File: src/rtl/record_timer.sv
// Elapsed-seconds timer: start/pause/stop commands drive a prescaled seconds
// count presented as binary and as two BCD digits, saturating at MAX_SEC.
module record_timer #(
    parameter int CLK_FREQ = 50_000_000,
    parameter int MAX_SEC  = 32
) (
    input  logic       i_clk,
    input  logic       i_rst,
    input  logic       i_start,
    input  logic       i_pause,
    input  logic       i_stop,
    output logic [6:0] o_sec,
    output logic [3:0] o_ten,
    output logic [3:0] o_one,
    output logic       o_tick,
    output logic       o_running,
    output logic       o_done
);

    localparam int PW = (CLK_FREQ > 1) ? $clog2(CLK_FREQ) : 1;
    localparam logic [PW-1:0] PRESC_TC   = PW'(CLK_FREQ - 1);
    localparam logic [PW-1:0] PRESC_ZERO = PW'(0);
    localparam logic [PW-1:0] PRESC_ONE  = PW'(1);
    localparam logic [6:0]    SEC_MAX    = 7'(MAX_SEC);

    typedef enum logic [1:0] {
        ST_IDLE  = 2'd0,
        ST_RUN   = 2'd1,
        ST_PAUSE = 2'd2,
        ST_DONE  = 2'd3
    } state_t;

    state_t        state_r;
    state_t        state_s;
    logic [PW-1:0] presc_r;
    logic [PW-1:0] presc_s;
    logic [6:0]    sec_r;
    logic [6:0]    sec_s;
    logic [6:0]    sec_inc_s;
    logic [3:0]    ten_r;
    logic [3:0]    ten_s;
    logic [3:0]    one_r;
    logic [3:0]    one_s;
    logic          tick_r;
    logic          tick_s;
    logic          running_r;
    logic          done_r;
    logic          tc_s;

    // Digits count on their own so the display path never needs a divider.
    function automatic logic [7:0] bcd_inc(input logic [3:0] ten, input logic [3:0] one);
        logic [7:0] res;
        if (one == 4'd9) begin
            res = {ten + 4'd1, 4'd0};
        end else begin
            res = {ten, one + 4'd1};
        end
        return res;
    endfunction

    assign tc_s      = (presc_r == PRESC_TC);
    assign sec_inc_s = sec_r + 7'd1;

    // State and datapath registers; running/done are registered from next state.
    always_ff @(posedge i_clk) begin
        if (i_rst) begin
            state_r   <= ST_IDLE;
            presc_r   <= PRESC_ZERO;
            sec_r     <= 7'd0;
            ten_r     <= 4'd0;
            one_r     <= 4'd0;
            tick_r    <= 1'b0;
            running_r <= 1'b0;
            done_r    <= 1'b0;
        end else begin
            state_r   <= state_s;
            presc_r   <= presc_s;
            sec_r     <= sec_s;
            ten_r     <= ten_s;
            one_r     <= one_s;
            tick_r    <= tick_s;
            running_r <= (state_s == ST_RUN);
            done_r    <= (state_s == ST_DONE);
        end
    end

    // Next state: stop beats start beats pause; reaching the limit beats pause.
    always_comb begin
        state_s = state_r;
        case (state_r)
            ST_IDLE: begin
                if (i_stop) begin
                    state_s = ST_IDLE;
                end else if (i_start) begin
                    state_s = ST_RUN;
                end else begin
                    state_s = ST_IDLE;
                end
            end
            ST_RUN: begin
                if (i_stop) begin
                    state_s = ST_IDLE;
                end else if (tc_s && (sec_inc_s == SEC_MAX)) begin
                    state_s = ST_DONE;
                end else if (i_start) begin
                    state_s = ST_RUN;
                end else if (i_pause) begin
                    state_s = ST_PAUSE;
                end else begin
                    state_s = ST_RUN;
                end
            end
            ST_PAUSE, ST_DONE: begin
                if (i_stop) begin
                    state_s = ST_IDLE;
                end else if (i_start) begin
                    state_s = ST_RUN;
                end else begin
                    state_s = state_r;
                end
            end
            default: begin
                state_s = ST_IDLE;
            end
        endcase
    end

    // Datapath: prescaler, seconds, BCD digits and the tick pulse.
    always_comb begin
        presc_s = presc_r;
        sec_s   = sec_r;
        ten_s   = ten_r;
        one_s   = one_r;
        tick_s  = 1'b0;
        case (state_r)
            ST_RUN: begin
                if (i_stop) begin
                    presc_s = PRESC_ZERO;
                    sec_s   = 7'd0;
                    ten_s   = 4'd0;
                    one_s   = 4'd0;
                end else if (tc_s) begin
                    presc_s        = PRESC_ZERO;
                    sec_s          = sec_inc_s;
                    {ten_s, one_s} = bcd_inc(ten_r, one_r);
                    tick_s         = 1'b1;
                end else if (i_pause && !i_start) begin
                    presc_s = presc_r;
                end else begin
                    presc_s = presc_r + PRESC_ONE;
                end
            end
            ST_PAUSE: begin
                if (i_stop) begin
                    presc_s = PRESC_ZERO;
                    sec_s   = 7'd0;
                    ten_s   = 4'd0;
                    one_s   = 4'd0;
                end else begin
                    presc_s = presc_r;
                end
            end
            ST_DONE: begin
                if (i_stop || i_start) begin
                    presc_s = PRESC_ZERO;
                    sec_s   = 7'd0;
                    ten_s   = 4'd0;
                    one_s   = 4'd0;
                end else begin
                    presc_s = PRESC_ZERO;
                end
            end
            default: begin
                presc_s = PRESC_ZERO;
                sec_s   = 7'd0;
                ten_s   = 4'd0;
                one_s   = 4'd0;
            end
        endcase
    end

    assign o_sec     = sec_r;
    assign o_ten     = ten_r;
    assign o_one     = one_r;
    assign o_tick    = tick_r;
    assign o_running = running_r;
    assign o_done    = done_r;

endmodule

File: config.mk
export PLATFORM = asap7
export DESIGN_NAME = record_timer
export DESIGN_NICKNAME = d
export VERILOG_FILES = /design/src/rtl/record_timer.sv
export SDC_FILE = /design/constraint.sdc
export NUM_CORES = 1
export LEC_CHECK = 0
export BUFFER_PORTS_ARGS = -buffer_cell BUFx2_ASAP7_75t_R
export CAP_MARGIN = 20
export CORE_MARGIN = 2.5
export CORE_UTILIZATION = 64
export CORNER = BC
export CTS_CLUSTER_SIZE = 12
export DETAILED_ROUTE_END_ITERATION = 10
export GPL_ROUTABILITY_DRIVEN = 0
export PLACE_DENSITY = 0.91
export REMOVE_ABC_BUFFERS = 1
export SETUP_SLACK_MARGIN = 10.0
export SLEW_MARGIN = 20
export SYNTH_ARGS = -nofsm -noshare
export SYNTH_HDL_FRONTEND = slang
export SYNTH_SLANG_ARGS = --single-unit
File: constraint.sdc
# times in ps, capacitances in fF
create_clock -name i_clk -period 660 [get_ports i_clk]
set_input_delay 66 -clock i_clk [delete_from_list [all_inputs] [get_ports i_clk]]
set_output_delay 66 -clock i_clk [all_outputs]
set_load 5 [all_outputs]
File: asap7_excerpts/config.mk
# Some lines of asap7/config.mk
# The design's config.mk overrides what is set with ?=.
export DONT_USE_CELLS          = *x1p*_ASAP7* *xp*_ASAP7*
export DONT_USE_CELLS          += SDF* ICG*
export MIN_ROUTING_LAYER       ?= M2
export MIN_CLK_ROUTING_LAYER   ?= M4
export MAX_ROUTING_LAYER       ?= M7
File: asap7_excerpts/tech.lef
# Some lines of asap7/lef/asap7_tech_1x_201209.lef
LAYER M1
  TYPE ROUTING ;
  DIRECTION VERTICAL ;
  PITCH 0.036 ;
  WIDTH 0.018 ;
END M1
LAYER M2
  TYPE ROUTING ;
  DIRECTION HORIZONTAL ;
  WIDTH 0.018 ;
  PITCH 0.045 0.036 ;
END M2
LAYER M3
  TYPE ROUTING ;
  DIRECTION VERTICAL ;
  PITCH 0.036 ;
  WIDTH 0.018 ;
END M3
LAYER M4
  TYPE ROUTING ;
  DIRECTION HORIZONTAL ;
  PITCH 0.048 ;
  WIDTH 0.024 ;
END M4
LAYER M5
  TYPE ROUTING ;
  DIRECTION VERTICAL ;
  PITCH 0.048 ;
  WIDTH 0.024 ;
END M5
LAYER M6
  TYPE ROUTING ;
  DIRECTION HORIZONTAL ;
  PITCH 0.064 ;
  WIDTH 0.032 ;
END M6
LAYER M7
  TYPE ROUTING ;
  DIRECTION VERTICAL ;
  PITCH 0.064 ;
  WIDTH 0.032 ;
  TYPE ROUTING ;
  DIRECTION VERTICAL ;
END M7
# Some lines of asap7/lef/asap7sc7p5t_28_R_1x_220121a.lef
SITE asap7sc7p5t
  CLASS CORE ;
  SIZE 0.054 BY 0.270 ;
END asap7sc7p5t
File: asap7_excerpts/setRC.tcl
# Some lines of asap7/setRC.tcl
# kohm/um and fF/um, for estimates until the routed wires are extracted.
set_layer_rc -layer M2 -resistance 4.62311E-02 -capacitance 1.84542E-01
set_layer_rc -layer M3 -resistance 3.63251E-02 -capacitance 1.53955E-01
set_layer_rc -layer M4 -resistance 2.03083E-02 -capacitance 1.89434E-01
set_layer_rc -layer M5 -resistance 1.93005E-02 -capacitance 1.71593E-01
set_layer_rc -layer M6 -resistance 1.18619E-02 -capacitance 1.76146E-01
set_layer_rc -layer M7 -resistance 1.25311E-02 -capacitance 1.47030E-01
set_wire_rc -signal -resistance 3.23151E-02 -capacitance 1.73323E-01
set_wire_rc -clock -resistance 5.13971E-02 -capacitance 1.44549E-01
File: asap7_excerpts/cells.lib
/* Parts of the Liberty data used for synthesis and timing (excerpt, values as in the source).
   Cells: for some kinds of gate, the type with the most total area after synthesis of run 1. It
   also covers part of the worst setup path after synthesis of run 1. Some of that path's arcs have
   their delay table, with only the index points near the path's slews and loads. Units and nominal
   conditions, the same in each file, are given once. Everything else is left out. */
/* asap7/lib/NLDM/asap7sc7p5t_INVBUF_RVT_FF_nldm_220122.lib.gz */
library (asap7sc7p5t_INVBUF_RVT_FF_nldm_211120) {
  delay_model : table_lookup;
  capacitive_load_unit (1,ff);
  leakage_power_unit : "1pW";
  time_unit : "1ps";
  voltage_unit : "1V";
  input_threshold_pct_fall : 50;
  input_threshold_pct_rise : 50;
  nom_temperature : 0;
  nom_voltage : 0.77;
  output_threshold_pct_fall : 50;
  output_threshold_pct_rise : 50;
  slew_lower_threshold_pct_fall : 10;
  slew_lower_threshold_pct_rise : 10;
  slew_upper_threshold_pct_fall : 90;
  slew_upper_threshold_pct_rise : 90;
  operating_conditions (PVT_0P77V_0C) {
    process : 1;
    temperature : 0;
    voltage : 0.77;
  }
  lu_table_template (delay_template_7x7_x1) {
    variable_1 : input_net_transition;
    variable_2 : total_output_net_capacitance;
  }
  cell (BUFx3_ASAP7_75t_R) {
    area : 0.08748;
    pin (Y) {
      direction : output;
      function : "A";
      timing () {
        related_pin : "A";
        timing_sense : positive_unate;
        timing_type : combinational;
        cell_fall (delay_template_7x7_x1) {
          index_1 ("10, 20");
          index_2 ("5.76, 11.52, 23.04");
          values ( \
            "18.1104, 22.91, 31.9999", \
            "21.196, 26.0084, 35.091" \
          );
        }
      }
    }
    pin (A) {
      direction : input;
      capacitance : 0.693513;
    }
  }
}
/* asap7/lib/NLDM/asap7sc7p5t_OA_RVT_FF_nldm_211120.lib.gz */
library (asap7sc7p5t_OA_RVT_FF_nldm_211120) {
  lu_table_template (delay_template_7x7_x1) {
    variable_1 : input_net_transition;
    variable_2 : total_output_net_capacitance;
  }
  cell (OAI21x1_ASAP7_75t_R) {
    area : 0.11664;
    leakage_power () {
      value : 91.5746;
    }
    pin (Y) {
      direction : output;
      function : "(!A1 * !A2) + (!B)";
      timing () {
        related_pin : "A2";
        timing_sense : negative_unate;
        timing_type : combinational;
        cell_rise (delay_template_7x7_x1) {
          index_1 ("20, 40, 80");
          index_2 ("0.72, 1.44");
          values ( \
            "10.6223, 12.7978", \
            "13.2696, 15.9262", \
            "17.2274, 20.5181" \
          );
        }
      }
    }
    pin (A1) {
      direction : input;
      capacitance : 1.23921;
    }
    pin (A2) {
      direction : input;
      capacitance : 1.07892;
    }
    pin (B) {
      direction : input;
      capacitance : 1.37889;
    }
  }
}
/* asap7/lib/NLDM/asap7sc7p5t_SIMPLE_RVT_FF_nldm_211120.lib.gz */
library (asap7sc7p5t_SIMPLE_RVT_FF_nldm_250407) {
  lu_table_template (delay_template_7x7) {
    variable_1 : input_net_transition;
    variable_2 : total_output_net_capacitance;
  }
  cell (AND3x2_ASAP7_75t_R) {
    area : 0.10206;
    pin (Y) {
      direction : output;
      function : "(A * B * C)";
      timing () {
        related_pin : "C";
        timing_sense : positive_unate;
        timing_type : combinational;
        cell_rise (delay_template_7x7) {
          index_1 ("10, 20, 40");
          index_2 ("1.44, 2.88");
          values ( \
            "21.5565, 24.4839", \
            "22.8341, 25.763", \
            "24.8464, 27.8319" \
          );
        }
      }
    }
    pin (A) {
      direction : input;
      capacitance : 0.654126;
    }
    pin (B) {
      direction : input;
      capacitance : 0.612335;
    }
    pin (C) {
      direction : input;
      capacitance : 0.645518;
    }
  }
  cell (OR3x1_ASAP7_75t_R) {
    area : 0.08748;
    cell_leakage_power : 72.8067;
    leakage_power () {
      value : 72.8067;
    }
    pin (Y) {
      direction : output;
      function : "(A) + (B) + (C)";
    }
    pin (A) {
      direction : input;
      capacitance : 0.653695;
    }
    pin (B) {
      direction : input;
      capacitance : 0.613187;
    }
    pin (C) {
      direction : input;
      capacitance : 0.646268;
    }
  }
  cell (OR4x1_ASAP7_75t_R) {
    area : 0.10206;
    pin (Y) {
      direction : output;
      function : "(A) + (B) + (C) + (D)";
      timing () {
        related_pin : "A";
        timing_sense : positive_unate;
        timing_type : combinational;
        cell_fall (delay_template_7x7) {
          index_1 ("20, 40");
          index_2 ("0.72, 1.44, 2.88");
          values ( \
            "25.4538, 28.3186, 33.0125", \
            "30.3312, 33.297, 38.0753" \
          );
        }
      }
      timing () {
        related_pin : "D";
        timing_sense : positive_unate;
        timing_type : combinational;
        cell_fall (delay_template_7x7) {
          index_1 ("5, 10, 20");
          index_2 ("1.44, 2.88, 5.76");
          values ( \
            "28.3551, 33.0621, 40.9857", \
            "29.148, 33.85, 41.7729", \
            "30.6621, 35.3639, 43.2724" \
          );
        }
      }
    }
    pin (A) {
      direction : input;
      capacitance : 0.65693;
    }
    pin (B) {
      direction : input;
      capacitance : 0.613645;
    }
    pin (C) {
      direction : input;
      capacitance : 0.612334;
    }
    pin (D) {
      direction : input;
      capacitance : 0.630443;
    }
  }
  cell (OR5x1_ASAP7_75t_R) {
    area : 0.11664;
    pin (Y) {
      direction : output;
      function : "(A) + (B) + (C) + (D) + (E)";
      timing () {
        related_pin : "E";
        timing_sense : positive_unate;
        timing_type : combinational;
        cell_fall (delay_template_7x7) {
          index_1 ("5, 10, 20, 40");
          index_2 ("0.72, 1.44, 2.88");
          values ( \
            "31.5083, 34.6834, 39.835", \
            "32.3439, 35.5111, 40.6736", \
            "33.7983, 36.968, 42.1233", \
            "36.176, 39.3605, 44.5211" \
          );
        }
      }
    }
    pin (A) {
      direction : input;
      capacitance : 0.56734;
    }
    pin (B) {
      direction : input;
      capacitance : 0.522478;
    }
    pin (C) {
      direction : input;
      capacitance : 0.520474;
    }
    pin (D) {
      direction : input;
      capacitance : 0.52088;
    }
    pin (E) {
      direction : input;
      capacitance : 0.561649;
    }
  }
}
/* asap7/lib/NLDM/asap7sc7p5t_SEQ_RVT_FF_nldm_220123.lib */
library (asap7sc7p5t_SEQ_RVT_FF_nldm_220123) {
  lu_table_template (delay_template_7x7) {
    variable_1 : input_net_transition;
    variable_2 : total_output_net_capacitance;
  }
  cell (DFFHQNx1_ASAP7_75t_R) {
    area : 0.2916;
    leakage_power () {
      value : 150.698;
    }
    pin (QN) {
      direction : output;
      function : "IQN";
      timing () {
        related_pin : "CLK";
        timing_sense : non_unate;
        timing_type : rising_edge;
        cell_fall (delay_template_7x7) {
          index_1 ("5, 10, 20");
          index_2 ("2.88, 5.76");
          values ( \
            "41.5655, 50.4255", \
            "43.095, 51.954", \
            "45.8049, 54.6668" \
          );
        }
      }
    }
    pin (CLK) {
      direction : input;
      capacitance : 0.52201;
    }
    pin (D) {
      direction : input;
      capacitance : 0.62135;
    }
    ff (IQN,IQNN) {
      clocked_on : "CLK";
      next_state : "!D";
    }
  }
}
# [Use of the excerpt's cells after synthesis of run 1]
[synth_cell_usage] cell_type="DFFHQNx1" count=46 total_area_um2=13.414
[synth_cell_usage] cell_type="OAI21x1" count=29 total_area_um2=3.383
[synth_cell_usage] cell_type="OR3x1" count=26 total_area_um2=2.274
[synth_cell_usage] cell_type="OR4x1" count=12 total_area_um2=1.225
[synth_cell_usage] cell_type="OR5x1" count=7 total_area_um2=0.816
[synth_cell_usage] cell_type="AND3x2" count=1 total_area_um2=0.102
[synth_cell_usage] cell_type="BUFx3" count=1 total_area_um2=0.087
[synth_cell_usage] cell_type="other types (19)" count=160 total_area_um2=13.866
[synth_cell_usage] cell_type="total" count=282 total_area_um2=35.167

# [Cell delays on the worst setup path before layout of run 1]
# Ideal clock, no wire load.
[synth_launch] path_type="register to register" launch_clk_at_ps=0.0
[synth_path_arcs] cell_type="DFFHQNx1" pins="CLK -> QN" edge_in_out="rise -> fall" input_slew_ps=0.0 fanout=6 load_cap_fF=4.41 cell_delay_ps=44.7 t_out_ps=44.7
[synth_path_arcs] cell_type="OR4x1" pins="A -> Y" edge_in_out="fall -> fall" input_slew_ps=31.9 fanout=4 load_cap_fF=2.46 cell_delay_ps=34.6 t_out_ps=79.4
[synth_path_arcs] cell_type="OR4x1" pins="D -> Y" edge_in_out="fall -> fall" input_slew_ps=19.0 fanout=6 load_cap_fF=4.14 cell_delay_ps=38.7 t_out_ps=118.1
[synth_path_arcs] cell_type="OR5x1" pins="E -> Y" edge_in_out="fall -> fall" input_slew_ps=26.9 fanout=1 load_cap_fF=0.69 cell_delay_ps=34.5 t_out_ps=152.6
[synth_path_arcs] cell_type="BUFx3" pins="A -> Y" edge_in_out="fall -> fall" input_slew_ps=11.3 fanout=9 load_cap_fF=6.23 cell_delay_ps=18.9 t_out_ps=171.5
[synth_path_arcs] cell_type="OR5x1" pins="E -> Y" edge_in_out="fall -> fall" input_slew_ps=13.5 fanout=3 load_cap_fF=2.80 cell_delay_ps=40.9 t_out_ps=212.4
[synth_path_arcs] cell_type="OAI21x1" pins="A2 -> Y" edge_in_out="fall -> rise" input_slew_ps=22.4 fanout=1 load_cap_fF=0.65 cell_delay_ps=10.7 t_out_ps=223.1
[synth_path_arcs] cell_type="AND3x2" pins="C -> Y" edge_in_out="rise -> rise" input_slew_ps=15.5 fanout=1 load_cap_fF=0.62 cell_delay_ps=20.6 t_out_ps=243.7
[synth_path_end] arrival_ps=243.7 t_required_ps=644.8 setup_slack_ps=401.1

==> results of run 1 <==
==> metal layers <==
metal | global-route usage | vias to the layer above
M1 | - | 1029
M2 | 0.110 | 1350
M3 | 0.0895 | 121
M4 | 0.0217 | 18
M5 | 0.0115 | 0
M6 | 0 | 0
M7 | 0 | -
==> flip-flops by register name, indices dropped and copies added, names as in the netlist <==
signal     count
presc_r       26
o_sec          7
o_one          4
o_ten          4
state_r        2
o_done         1
o_running      1
o_tick         1
==> how the worst max path moves through the flow <==
stage,to,slack (ps),depth (start not counted)
floorplan,presc_r[19],366,6
global placement,presc_r[19],330,7
detailed placement,presc_r[19],377,8
CTS,presc_r[25],387,6
global route,presc_r[25],379,6
finish,presc_r[25],385,6
==> layout by cell type (no fill, tap or decap) <==
cell,n
BUFx6f,1
BUFx2,27
OA211x2,22
OR4x1,12
AO21x1,12
BUFx4f,3
INVx1,30
OR2x2,16
OR3x1,26
BUFx10,1
NAND2x1,11
AND3x1,14
AND4x1,1
OA21x2,4
OAI21x1,29
DFFHQNx1,46
OR5x1,7
AND2x2,10
NAND3x1,2
NOR2x1,14
AOI21x1,3
AND3x2,1
NOR3x1,1
OA31x2,1
AO32x1,1
AO221x1,1
AO22x1,2
AOI22x1,1
==> critical path: stages, from the launching register on <==
cell and delay, ps:
DFFHQNx1 54, OR4x1 38, OR4x1 41, OR5x1 56, OR5x1 46, OAI21x1 11, AND3x2 21
==> layout make-up <==
class | instances | share of cell area
repair buffers | 24 | 0.0511
inverters | 30 | 0.0343
well taps | 52 | 0.0396
flip-flops and latches | 46 | 0.351
multi-input cells | 191 | 0.506
clock buffers | 8 | 0.0187
==> metrics by stage <==
stage | area, µm² | setup slack (ps)
6_report | 38.2 | 385
4_1_cts | 38.2 | 387
2_1_floorplan | 34.1 | 366
5_1_grt | 38.2 | 379
3_5_place_dp | 37.5 | 377
3_3_place_gp | 37.2 | 330
==> power by group through the flow <==
| stage | clock network [mW] | logic [mW] | registers, mW |
|---|---|---|---|
| floorplan | 0 | 0.00530 | 0.109 |
| global placement | 0 | 0.00754 | 0.110 |
| detailed placement | 0 | 0.00781 | 0.110 |
| CTS | 0.0542 | 0.00782 | 0.105 |
| global route | 0.0572 | 0.00818 | 0.105 |
| finish | 0.0542 | 0.00782 | 0.105 |
==> cells by family (layout without fill, tap and decap cells) <==
family                 after synthesis  in the layout  share of synthesized area
and+or+nand+nor                    115            115                      0.304
AOI/OAI and AO/OA                   76             76                      0.246
DFF                                 46             46                      0.381
buffers and inverters               45             62                     0.0688
==> flow_summary_export.csv, run 1 <==
group,metric,value,unit
route,post_drt_wl_per_cell,1.69,µm
route,vias_per_cell,7.17,
layout,final-seq-area,13.4,µm²
timing,hold_slack,39.4,ps
power_and_ir_drop,switching_share,0.231,
clock_network,clk_latency,40,ps
critical_path,r2r-end,"presc_r[25]",
min_path,hold_depth,1,
timing,timing.final.max_slew_violations,0,
floorplanning,num_io_pins,23,
power_and_ir_drop,p_total,0.167,mW
power_and_ir_drop,pwr-share-clk,0.324,
critical_path,critPathKind,"reg2reg",
place,dp_hpwl,465,µm
clock_network,post-cts-setup-buffers,0,
clock_network,clock_path_buffers,2,
clock_network,path_clk_slew,29,ps
clock_network,cts_resized,0,
min_path,hp-class,"reg2reg",
clock_network,cts-root-buf,"BUFx2",
route,drt_first_pass_iters,3,
timing,finalCriticalPeriod,275,ps
min_path,whs_endpoint,"presc_r[24]",
critical_path,reg2reg_depth,6,
critical_path,cp-end-kind,"register",
timing,setup_viol,0,
logic_synthesis,ys_warn_count,1,
outcome,status,"finished, final reports clean",
floorplanning,die_w,12.4,µm
layout,nets,303,
power_and_ir_drop,cellPowerDensity,4380,nW/µm²
logic_synthesis,synthTopCellsByArea,"DFFHQNx1 (38%), OAI21x1 (9.6%), OA211x2 (7.3%), OR3x1 (6.5%), OR2x2 (4.0%)",
route,wirelength,594,µm
grt,grt_pass1_vias,2230,
min_path,hold_start,"presc_r[24]",
logic_synthesis,synth_top_area_cell,"DFFHQNx1",
timing,max_freq,3.63,GHz
clock_network,numCtsBuffers,5,
clock_network,cts_sinks,46,
route,top_layer_used,"M5",
logic_synthesis,yosys_register_bits,46,
power_and_ir_drop,ir_drop,0.00121,V
floorplanning,initial_core_util,0.682,
clock_network,cts_tree,"built",
logic_synthesis,ys_seq_area_frac,0.381,
floorplanning,core_area,51.6,µm²
route,ant_nets,0,
critical_path,critPathLaunch,"presc_r[0]",
layout,diodes,0,
route,num_vias,2518,
layout,area_growth,8.75,%
timing,finClkSkew,3.73,ps
timing,max_slew.worst_pin.slew,90.2,ps
grt,grt_pass1_wl,994,µm
timing,post-route-period-util,0.417,
critical_path,required,694,ps
logic_synthesis,synth_cell_types,26,
layout,fin_cells,351,
route,dr_wl_m3,284,µm
job,drv_cap,0,
power_and_ir_drop,comb_power_share,0.047,
route,drtIter0Drc,107,
layout,drive_gt1_frac,0.288,
grt,grt_max_degree,23,
logic_synthesis,yosys-top-cells-count,"DFFHQNx1 (46), INVx1 (30), OAI21x1 (29)",
logic_synthesis,synth_top_area_share,0.381,
timing,tns,0,ps
place,io_buffer_count,22,
clock_network,htree_num_levels,2,
logic_synthesis,syn_area,35.2,µm²
timing,finalHoldViolCount,0,
power_and_ir_drop,power_switching,0.0386,mW
critical_path,start_kind,"register",
route,wl_m4,60,µm
logic_synthesis,syn_inst,282,
place,dp.cells,343,
route,drcViolationCount,0,
power_and_ir_drop,p_leak,24.7,nW
route,wl_m2,235,µm
floorplanning,die_h,12.4,µm
grt,track_usage,0.0479,
clock_network,cts_hold_buf,0,
layout,final_core_util,0.742,
layout,fillers,254,
logic_synthesis,ys.flop_type,"DFFHQNx1",
logic_synthesis,async_reset_ff_frac,0,
timing,rsz0062_at_grt,"no",
critical_path,crit_arrival,310,ps
power_and_ir_drop,internal_power,0.129,mW
timing,timing.slew.headroom,0.718,
critical_path,rr_startpoint,"presc_r[0]",
power_and_ir_drop,p_seq_frac,0.629,
critical_path,cp_max_fo,9,
logic_synthesis,yosysMostFrequentCell,"DFFHQNx1",
logic_synthesis,avgSynthCellArea,0.125,µm²
critical_path,rrSetupSlack,385,ps
layout,multi_input_area,19.3,µm²
floorplanning,die-area,154,µm²
floorplanning,rows,26,
grt,grt_overflow,0,
Power figures use the tool's default switching activity.
==> inputs of run 2 (changes only) <==
--- a/config.mk
+++ b/config.mk
@@ -8,12 +8,12 @@
 export BUFFER_PORTS_ARGS = -buffer_cell BUFx2_ASAP7_75t_R
 export CAP_MARGIN = 20
 export CORE_MARGIN = 2.5
-export CORE_UTILIZATION = 64
+export CORE_UTILIZATION = 54
 export CORNER = BC
 export CTS_CLUSTER_SIZE = 12
 export DETAILED_ROUTE_END_ITERATION = 10
 export GPL_ROUTABILITY_DRIVEN = 0
-export PLACE_DENSITY = 0.91
+export PLACE_DENSITY = 0.83
 export REMOVE_ABC_BUFFERS = 1
 export SETUP_SLACK_MARGIN = 10.0
 export SLEW_MARGIN = 20
==> constraint.sdc (replaced) <==
# times in ps, capacitances in fF
create_clock -name i_clk -period 240 [get_ports i_clk]
set_input_delay 24 -clock i_clk [delete_from_list [all_inputs] [get_ports i_clk]]
set_output_delay 24 -clock i_clk [all_outputs]
set_load 5 [all_outputs]
==> flow_summary_export.csv, run 2 (synthesis results as in run 1) <==
group,metric,value,unit
outcome,status,"finished, final reports clean",
critical_path,cp-end-kind,"register",
route,drcViolationCount,0,
critical_path,start_kind,"register",
layout,area_growth,19.4,%
power_and_ir_drop,power_switching,0.110,mW
critical_path,path_delay_family,"simple AND/OR/NAND/NOR gates",
layout,max_flop_register,"presc_r",
clock_network,cts_sinks,46,
critical_path,critPathKind,"reg2reg",
grt,grt_overflow,0,
clock_network,cts-root-buf,"BUFx2",
critical_path,rr_startpoint,"presc_r[0]",
timing,finalHoldViolCount,0,
power_and_ir_drop,ir_drop,0.00312,V
place,dp.cells,378,
critical_path,required,272,ps
min_path,hold_start,"i_rst",
floorplanning,die-area,171,µm²
timing,layout_setup_ws,8.13,ps
clock_network,cts_tree,"built",
floorplanning,core_area,62.6,µm²
route,drt_first_pass_iters,4,
critical_path,cp_max_fo,7,
clock_network,clock_path_buffers,2,
route,wirelength,684,µm
place,io_buffer_count,22,
critical_path,rrSetupSlack,8,ps
floorplanning,rows,29,
power_and_ir_drop,pwr-share-clk,0.345,
grt,grt_pass1_wl,1130,µm
layout,fillers,343,
floorplanning,initial_core_util,0.562,
route,ant_nets,0,
layout,largest_register_ffs,26,
critical_path,crit_arrival,264,ps
min_path,hp-class,"in2reg",
timing,rsz0062_at_grt,"yes",
power_and_ir_drop,switching_share,0.230,
power_and_ir_drop,comb_power_share,0.052,
grt,grt_max_degree,21,
route,vias_per_cell,6.91,
timing,timing.slew.headroom,0.847,
timing,max_slew.worst_pin.slew,49.0,ps
power_and_ir_drop,internal_power,0.370,mW
critical_path,crit_path_cell_trace,"OR4x1 > OR4x1 > OR5x2 > OR5x1 > OAI21x1 > AND3x2",
route,drtIter0Drc,126,
critical_path,critPathLaunch,"presc_r[0]",
clock_network,htree_num_levels,2,
job,drv_cap,0,
timing,setup_viol,0,
timing,finClkSkew,4.78,ps
layout,final_core_util,0.671,
floorplanning,num_io_pins,23,
critical_path,critPathBufInv,0,
route,num_vias,2735,
floorplanning,die_h,13.1,µm
timing,finalCriticalPeriod,232,ps
layout,nets,342,
critical_path,slowest_delay,42,ps
critical_path,cp_slowest_cell,"OR5x2",
grt,track_usage,0.0495,
timing,max_freq,4.31,GHz
grt,grt_pass1_vias,2501,
power_and_ir_drop,p_seq_frac,0.603,
clock_network,clk_latency,42,ps
route,post_drt_wl_per_cell,1.73,µm
critical_path,cpMostUsedCell,"OR4x1",
power_and_ir_drop,cellPowerDensity,11400,nW/µm²
clock_network,path_clk_slew,30,ps
power_and_ir_drop,p_leak,30.5,nW
floorplanning,die_w,13.1,µm
place,dp_hpwl,508,µm
layout,final_cell_mix,"DFFHQNx1 (46), BUFx3 (38), INVx1 (30)",
layout,fin_cells,396,
timing,timing.final.max_slew_violations,0,
timing,post-route-period-util,0.966,
layout,diodes,0,
clock_network,numCtsBuffers,5,
layout,layout_commonest_cell,"DFFHQNx1",
place,pre_cts_slack,-0.919,ps
clock_network,cts_hold_buf,0,
layout,drive_gt1_frac,0.379,
run 2: final timing paths:
kind                 end  cells past startpoint
max          presc_r[25]                      6
min             o_one[1]                      2
max reg2reg  presc_r[25]                      6
min reg2reg     o_ten[2]                      1
run 2: per-stage QoR:
stage	hold slack, ps	cell area (µm²)	setup TNS (ps)	total power, mW
floorplan	18.7	34.1	-711	0.316
global placement	37.1	40.2	0	0.325
detailed placement	37.4	40.2	-0.919	0.325
CTS	2.03	41.4	0	0.480
global route	1.82	42.0	0	0.490
finish	2.87	42.0	0	0.480
run 2: layout make-up:
type                            count  area, µm²  area share
Multi-Input combinational cell    191       19.4       0.463
Sequential cell                    46       13.4       0.319
Timing Repair Buffer               63       5.37       0.128
Tap cell                           58       1.69      0.0403
Inverter                           30       1.31      0.0313
Clock buffer                        8      0.787      0.0188
run 2: timing repair:
action | 4_1_cts | 5_1_grt
setup endpoints to repair | 10 | 16
setup buffers | 4 | 6
hold endpoints to repair | 0 | 0
resized for setup | 2 | 1
pin swaps | 4 | 16
run 2: worst register-to-register path, stage delays in order (launching register included):
cell and delay (ps):
DFFHQNx1 42, OR4x1 35, OR4x1 29, OR5x2 42, OR5x1 43, OAI21x1 11, AND3x2 21
run 2: power by group through the flow:
| stage | sequential, mW | clock, mW | combinational (mW) |
|---|---|---|---|
| after global routing | 0.289 | 0.175 | 0.0260 |
| after detailed placement | 0.301 | 0 | 0.0243 |
| final | 0.289 | 0.166 | 0.0250 |
| after CTS | 0.289 | 0.166 | 0.0245 |
| after floorplan | 0.301 | 0 | 0.0145 |
| after global placement | 0.301 | 0 | 0.0242 |
run 2: per-layer routing:
| layer | GRT usage | wire (µm) | up-vias |
|---|---|---|---|
| M7 | 0 | 0 | - |
| M6 | 0 | 0 | 0 |
| M5 | 0.0138 | 16 | 0 |
| M4 | 0.0152 | 63 | 21 |
| M3 | 0.0969 | 336 | 137 |
| M2 | 0.113 | 267 | 1470 |
| M1 | - | - | 1107 |
==> inputs of run 3 (changes only) <==
--- a/config.mk
+++ b/config.mk
@@ -5,10 +5,11 @@
 export SDC_FILE = /design/constraint.sdc
 export NUM_CORES = 1
 export LEC_CHECK = 0
+export ABC_AREA = 1
 export BUFFER_PORTS_ARGS = -buffer_cell BUFx2_ASAP7_75t_R
 export CAP_MARGIN = 20
-export CORE_MARGIN = 2.5
-export CORE_UTILIZATION = 54
+export CORE_MARGIN = 1.2
+export CORE_UTILIZATION = 55
 export CORNER = BC
 export CTS_CLUSTER_SIZE = 12
 export DETAILED_ROUTE_END_ITERATION = 10
==> flow_summary_export.csv, run 3 <==
group,metric,value,unit
grt,track_usage,0.0704,
floorplanning,initial_core_util,0.567,
power_and_ir_drop,cellPowerDensity,10100,nW/µm²
layout,area_growth,12.8,%
route,post_drt_wl_per_cell,1.48,µm
logic_synthesis,async_reset_ff_frac,0,
clock_network,numCtsBuffers,5,
clock_network,cts-root-buf,"BUFx2",
logic_synthesis,yosysMostFrequentCell,"NOR2x1",
logic_synthesis,yosys-top-cells-count,"NOR2x1 (60), NAND2x1 (59), INVx1 (56)",
critical_path,critPathKind,"reg2reg",
clock_network,cts_sinks,46,
logic_synthesis,syn_inst,386,
timing,max_slew.worst_pin.slew,60.6,ps
critical_path,critPathBufInv,3,
timing,finalCriticalPeriod,219,ps
clock_network,clock_path_buffers,2,
route,wl_m2,298,µm
critical_path,cp_max_fo,20,
floorplanning,die_w,11.5,µm
grt,grt_pass1_wl,1280,µm
floorplanning,rows,33,
layout,max_flop_register,"presc_r",
layout,largest_register_ffs,26,
power_and_ir_drop,p_leak,33.8,nW
job,drv_cap,0,
critical_path,slowest_delay,54,ps
logic_synthesis,synth_top_area_share,0.295,
logic_synthesis,synth_fa_ha_area_frac,0,
route,ant_nets,0,
layout,layout_commonest_cell,"NOR2x1",
route,drt_first_pass_iters,4,
layout,diodes,0,
critical_path,path_delay_family,"simple AND/OR/NAND/NOR gates",
route,wl_m4,45,µm
critical_path,rrSetupSlack,21,ps
floorplanning,die-area,132,µm²
grt,grt_overflow,0,
clock_network,cts_tree,"built",
timing,finClkSkew,4.37,ps
route,vias_per_cell,6.18,
grt,grt_max_degree,21,
critical_path,start_kind,"register",
clock_network,clk_latency,42,ps
layout,drive_gt1_frac,0.277,
timing,finalHoldViolCount,0,
min_path,hp-class,"in2reg",
place,dp.cells,482,
logic_synthesis,ys_warn_count,1,
clock_network,htree_num_levels,2,
outcome,status,"finished, final reports clean",
route,dr_wl_m3,369,µm
floorplanning,num_io_pins,23,
critical_path,cp_slowest_cell,"DFFHQNx1",
critical_path,crit_path_cell_trace,"NOR2x2 > NAND3x2 > INVx1 > NAND2x1 > OAI21x1 > BUFx3 > AOI21x1 > BUFx6f > NAND2x1 > AOI21x1",
place,dp_hpwl,572,µm
logic_synthesis,ys.flop_type,"DFFHQNx1",
route,wirelength,739,µm
critical_path,cp-end-kind,"register",
route,drtIter0Drc,19,
timing,post-route-period-util,0.912,
timing,max_freq,4.57,GHz
logic_synthesis,synth_top_area_cell,"DFFHQNx1",
logic_synthesis,synth_xor_area_frac,0.0387,
grt,grt_pass1_vias,3008,
clock_network,cts_hold_buf,0,
floorplanning,core_area,80.4,µm²
power_and_ir_drop,ir_drop,0.00404,V
clock_network,path_clk_slew,33,ps
timing,timing.final.max_slew_violations,0,
route,num_vias,3086,
timing,timing.slew.headroom,0.811,
layout,nets,437,
logic_synthesis,avgSynthCellArea,0.118,µm²
floorplanning,die_h,11.5,µm
logic_synthesis,yosys_register_bits,46,
layout,fillers,455,
logic_synthesis,synthSimpleGateAreaFrac,0.402,
place,io_buffer_count,22,
power_and_ir_drop,p_total,0.518,mW
timing,rsz0062_at_grt,"no",
critical_path,crit_arrival,248,ps
logic_synthesis,synth_cell_types,28,
logic_synthesis,syn_area,45.5,µm²
route,drcViolationCount,0,
layout,fin_cells,499,
timing,hold_slack,7.32,ps
critical_path,required,269,ps
logic_synthesis,ys_seq_area_frac,0.295,
logic_synthesis,synth_compound_area_frac,0.175,
layout,final_cell_mix,"NOR2x1 (60), NAND2x1 (59), INVx1 (56)",
logic_synthesis,synth_comb_area_leader,"simple AND/OR/NAND/NOR gates",
logic_synthesis,synthTopCellsByArea,"DFFHQNx1 (29%), NOR2x1 (12%), NAND2x1 (11%), AOI21x1 (9.0%), INVx1 (5.4%)",
timing,setup_viol,0,
layout,final_core_util,0.639,
run 3: cell count changes after synthesis, moves of 11 or more:
cell	delta
OR3x1	-26
INVx1	+26
AOI21x1	+32
OA211x2	-21
OAI21x1	-15
OR2x2	-11
NOR2x1	+46
BUFx2	-11
NAND2x1	+48
run 3: final timing paths:
check	cells past startpoint	start	end
hold reg to reg	1	o_ten[3]	o_ten[3]
setup reg to reg	10	presc_r[0]	presc_r[18]
hold / removal	4	i_stop	o_sec[6]
setup / recovery	10	presc_r[0]	presc_r[18]
run 3: logic make-up (layout without fill, tap and decap cells):
logic type      after synthesis  after routing
simple gates                186            186
compound gates               72             72
xor+xnor                     11             11
buf+inv                      71            118
flops                        46             46
run 3: per-layer routing:
metal	part of all wire	vias up	global-route usage
M7	0	-	0
M4	0.061	21	0.0107
M2	0.40	1643	0.164
M5	0.032	0	0.0224
M3	0.50	125	0.144
M6	0	0	0
M1	-	1297	-
run 3: tightest hold or removal path, stage by stage:
cell and delay, ps:
BUFx2 13, NOR2x1 9, NAND3x1 9, AOI21x1 7
run 3: repair_timing:
item / 4_1_cts / 5_1_grt
setup endpoints to repair: 0 / 13
hold endpoints to repair: 0 / 0
setup buffers: 0 / 9
gates resized for setup: 0 / 2
run 3: per-stage QoR:
| step | setup WS, ps | area [µm²] | setup TNS, ps |
|---|---|---|---|
| after CTS | 11.0 | 50.5 | 0 |
| after detailed placement | 13.9 | 49.6 | 0 |
| final | 21.0 | 51.4 | 0 |
| after global placement | 18.0 | 49.6 | 0 |
| after global routing | 10.8 | 51.4 | 0 |
| after floorplan | -20.0 | 44.2 | -226 |
run 3: layout make-up:
type                            count  area, µm²  area share
Clock buffer                        7      0.875      0.0170
Clock inverter                      1     0.0729     0.00142
Inverter                           59       2.68      0.0522
Multi-Input combinational cell    269       28.1       0.547
Sequential cell                    46       13.4       0.261
Tap cell                           66       1.92      0.0375
Timing Repair Buffer               51       4.29      0.0835
run 3: power by group:
group          switching, mW  leakage, nW  internal, mW
clock                 0.0990        0.766        0.0917
sequential           0.00166         7.63         0.289
combinational         0.0241         25.4        0.0130
total                  0.125         33.8         0.394
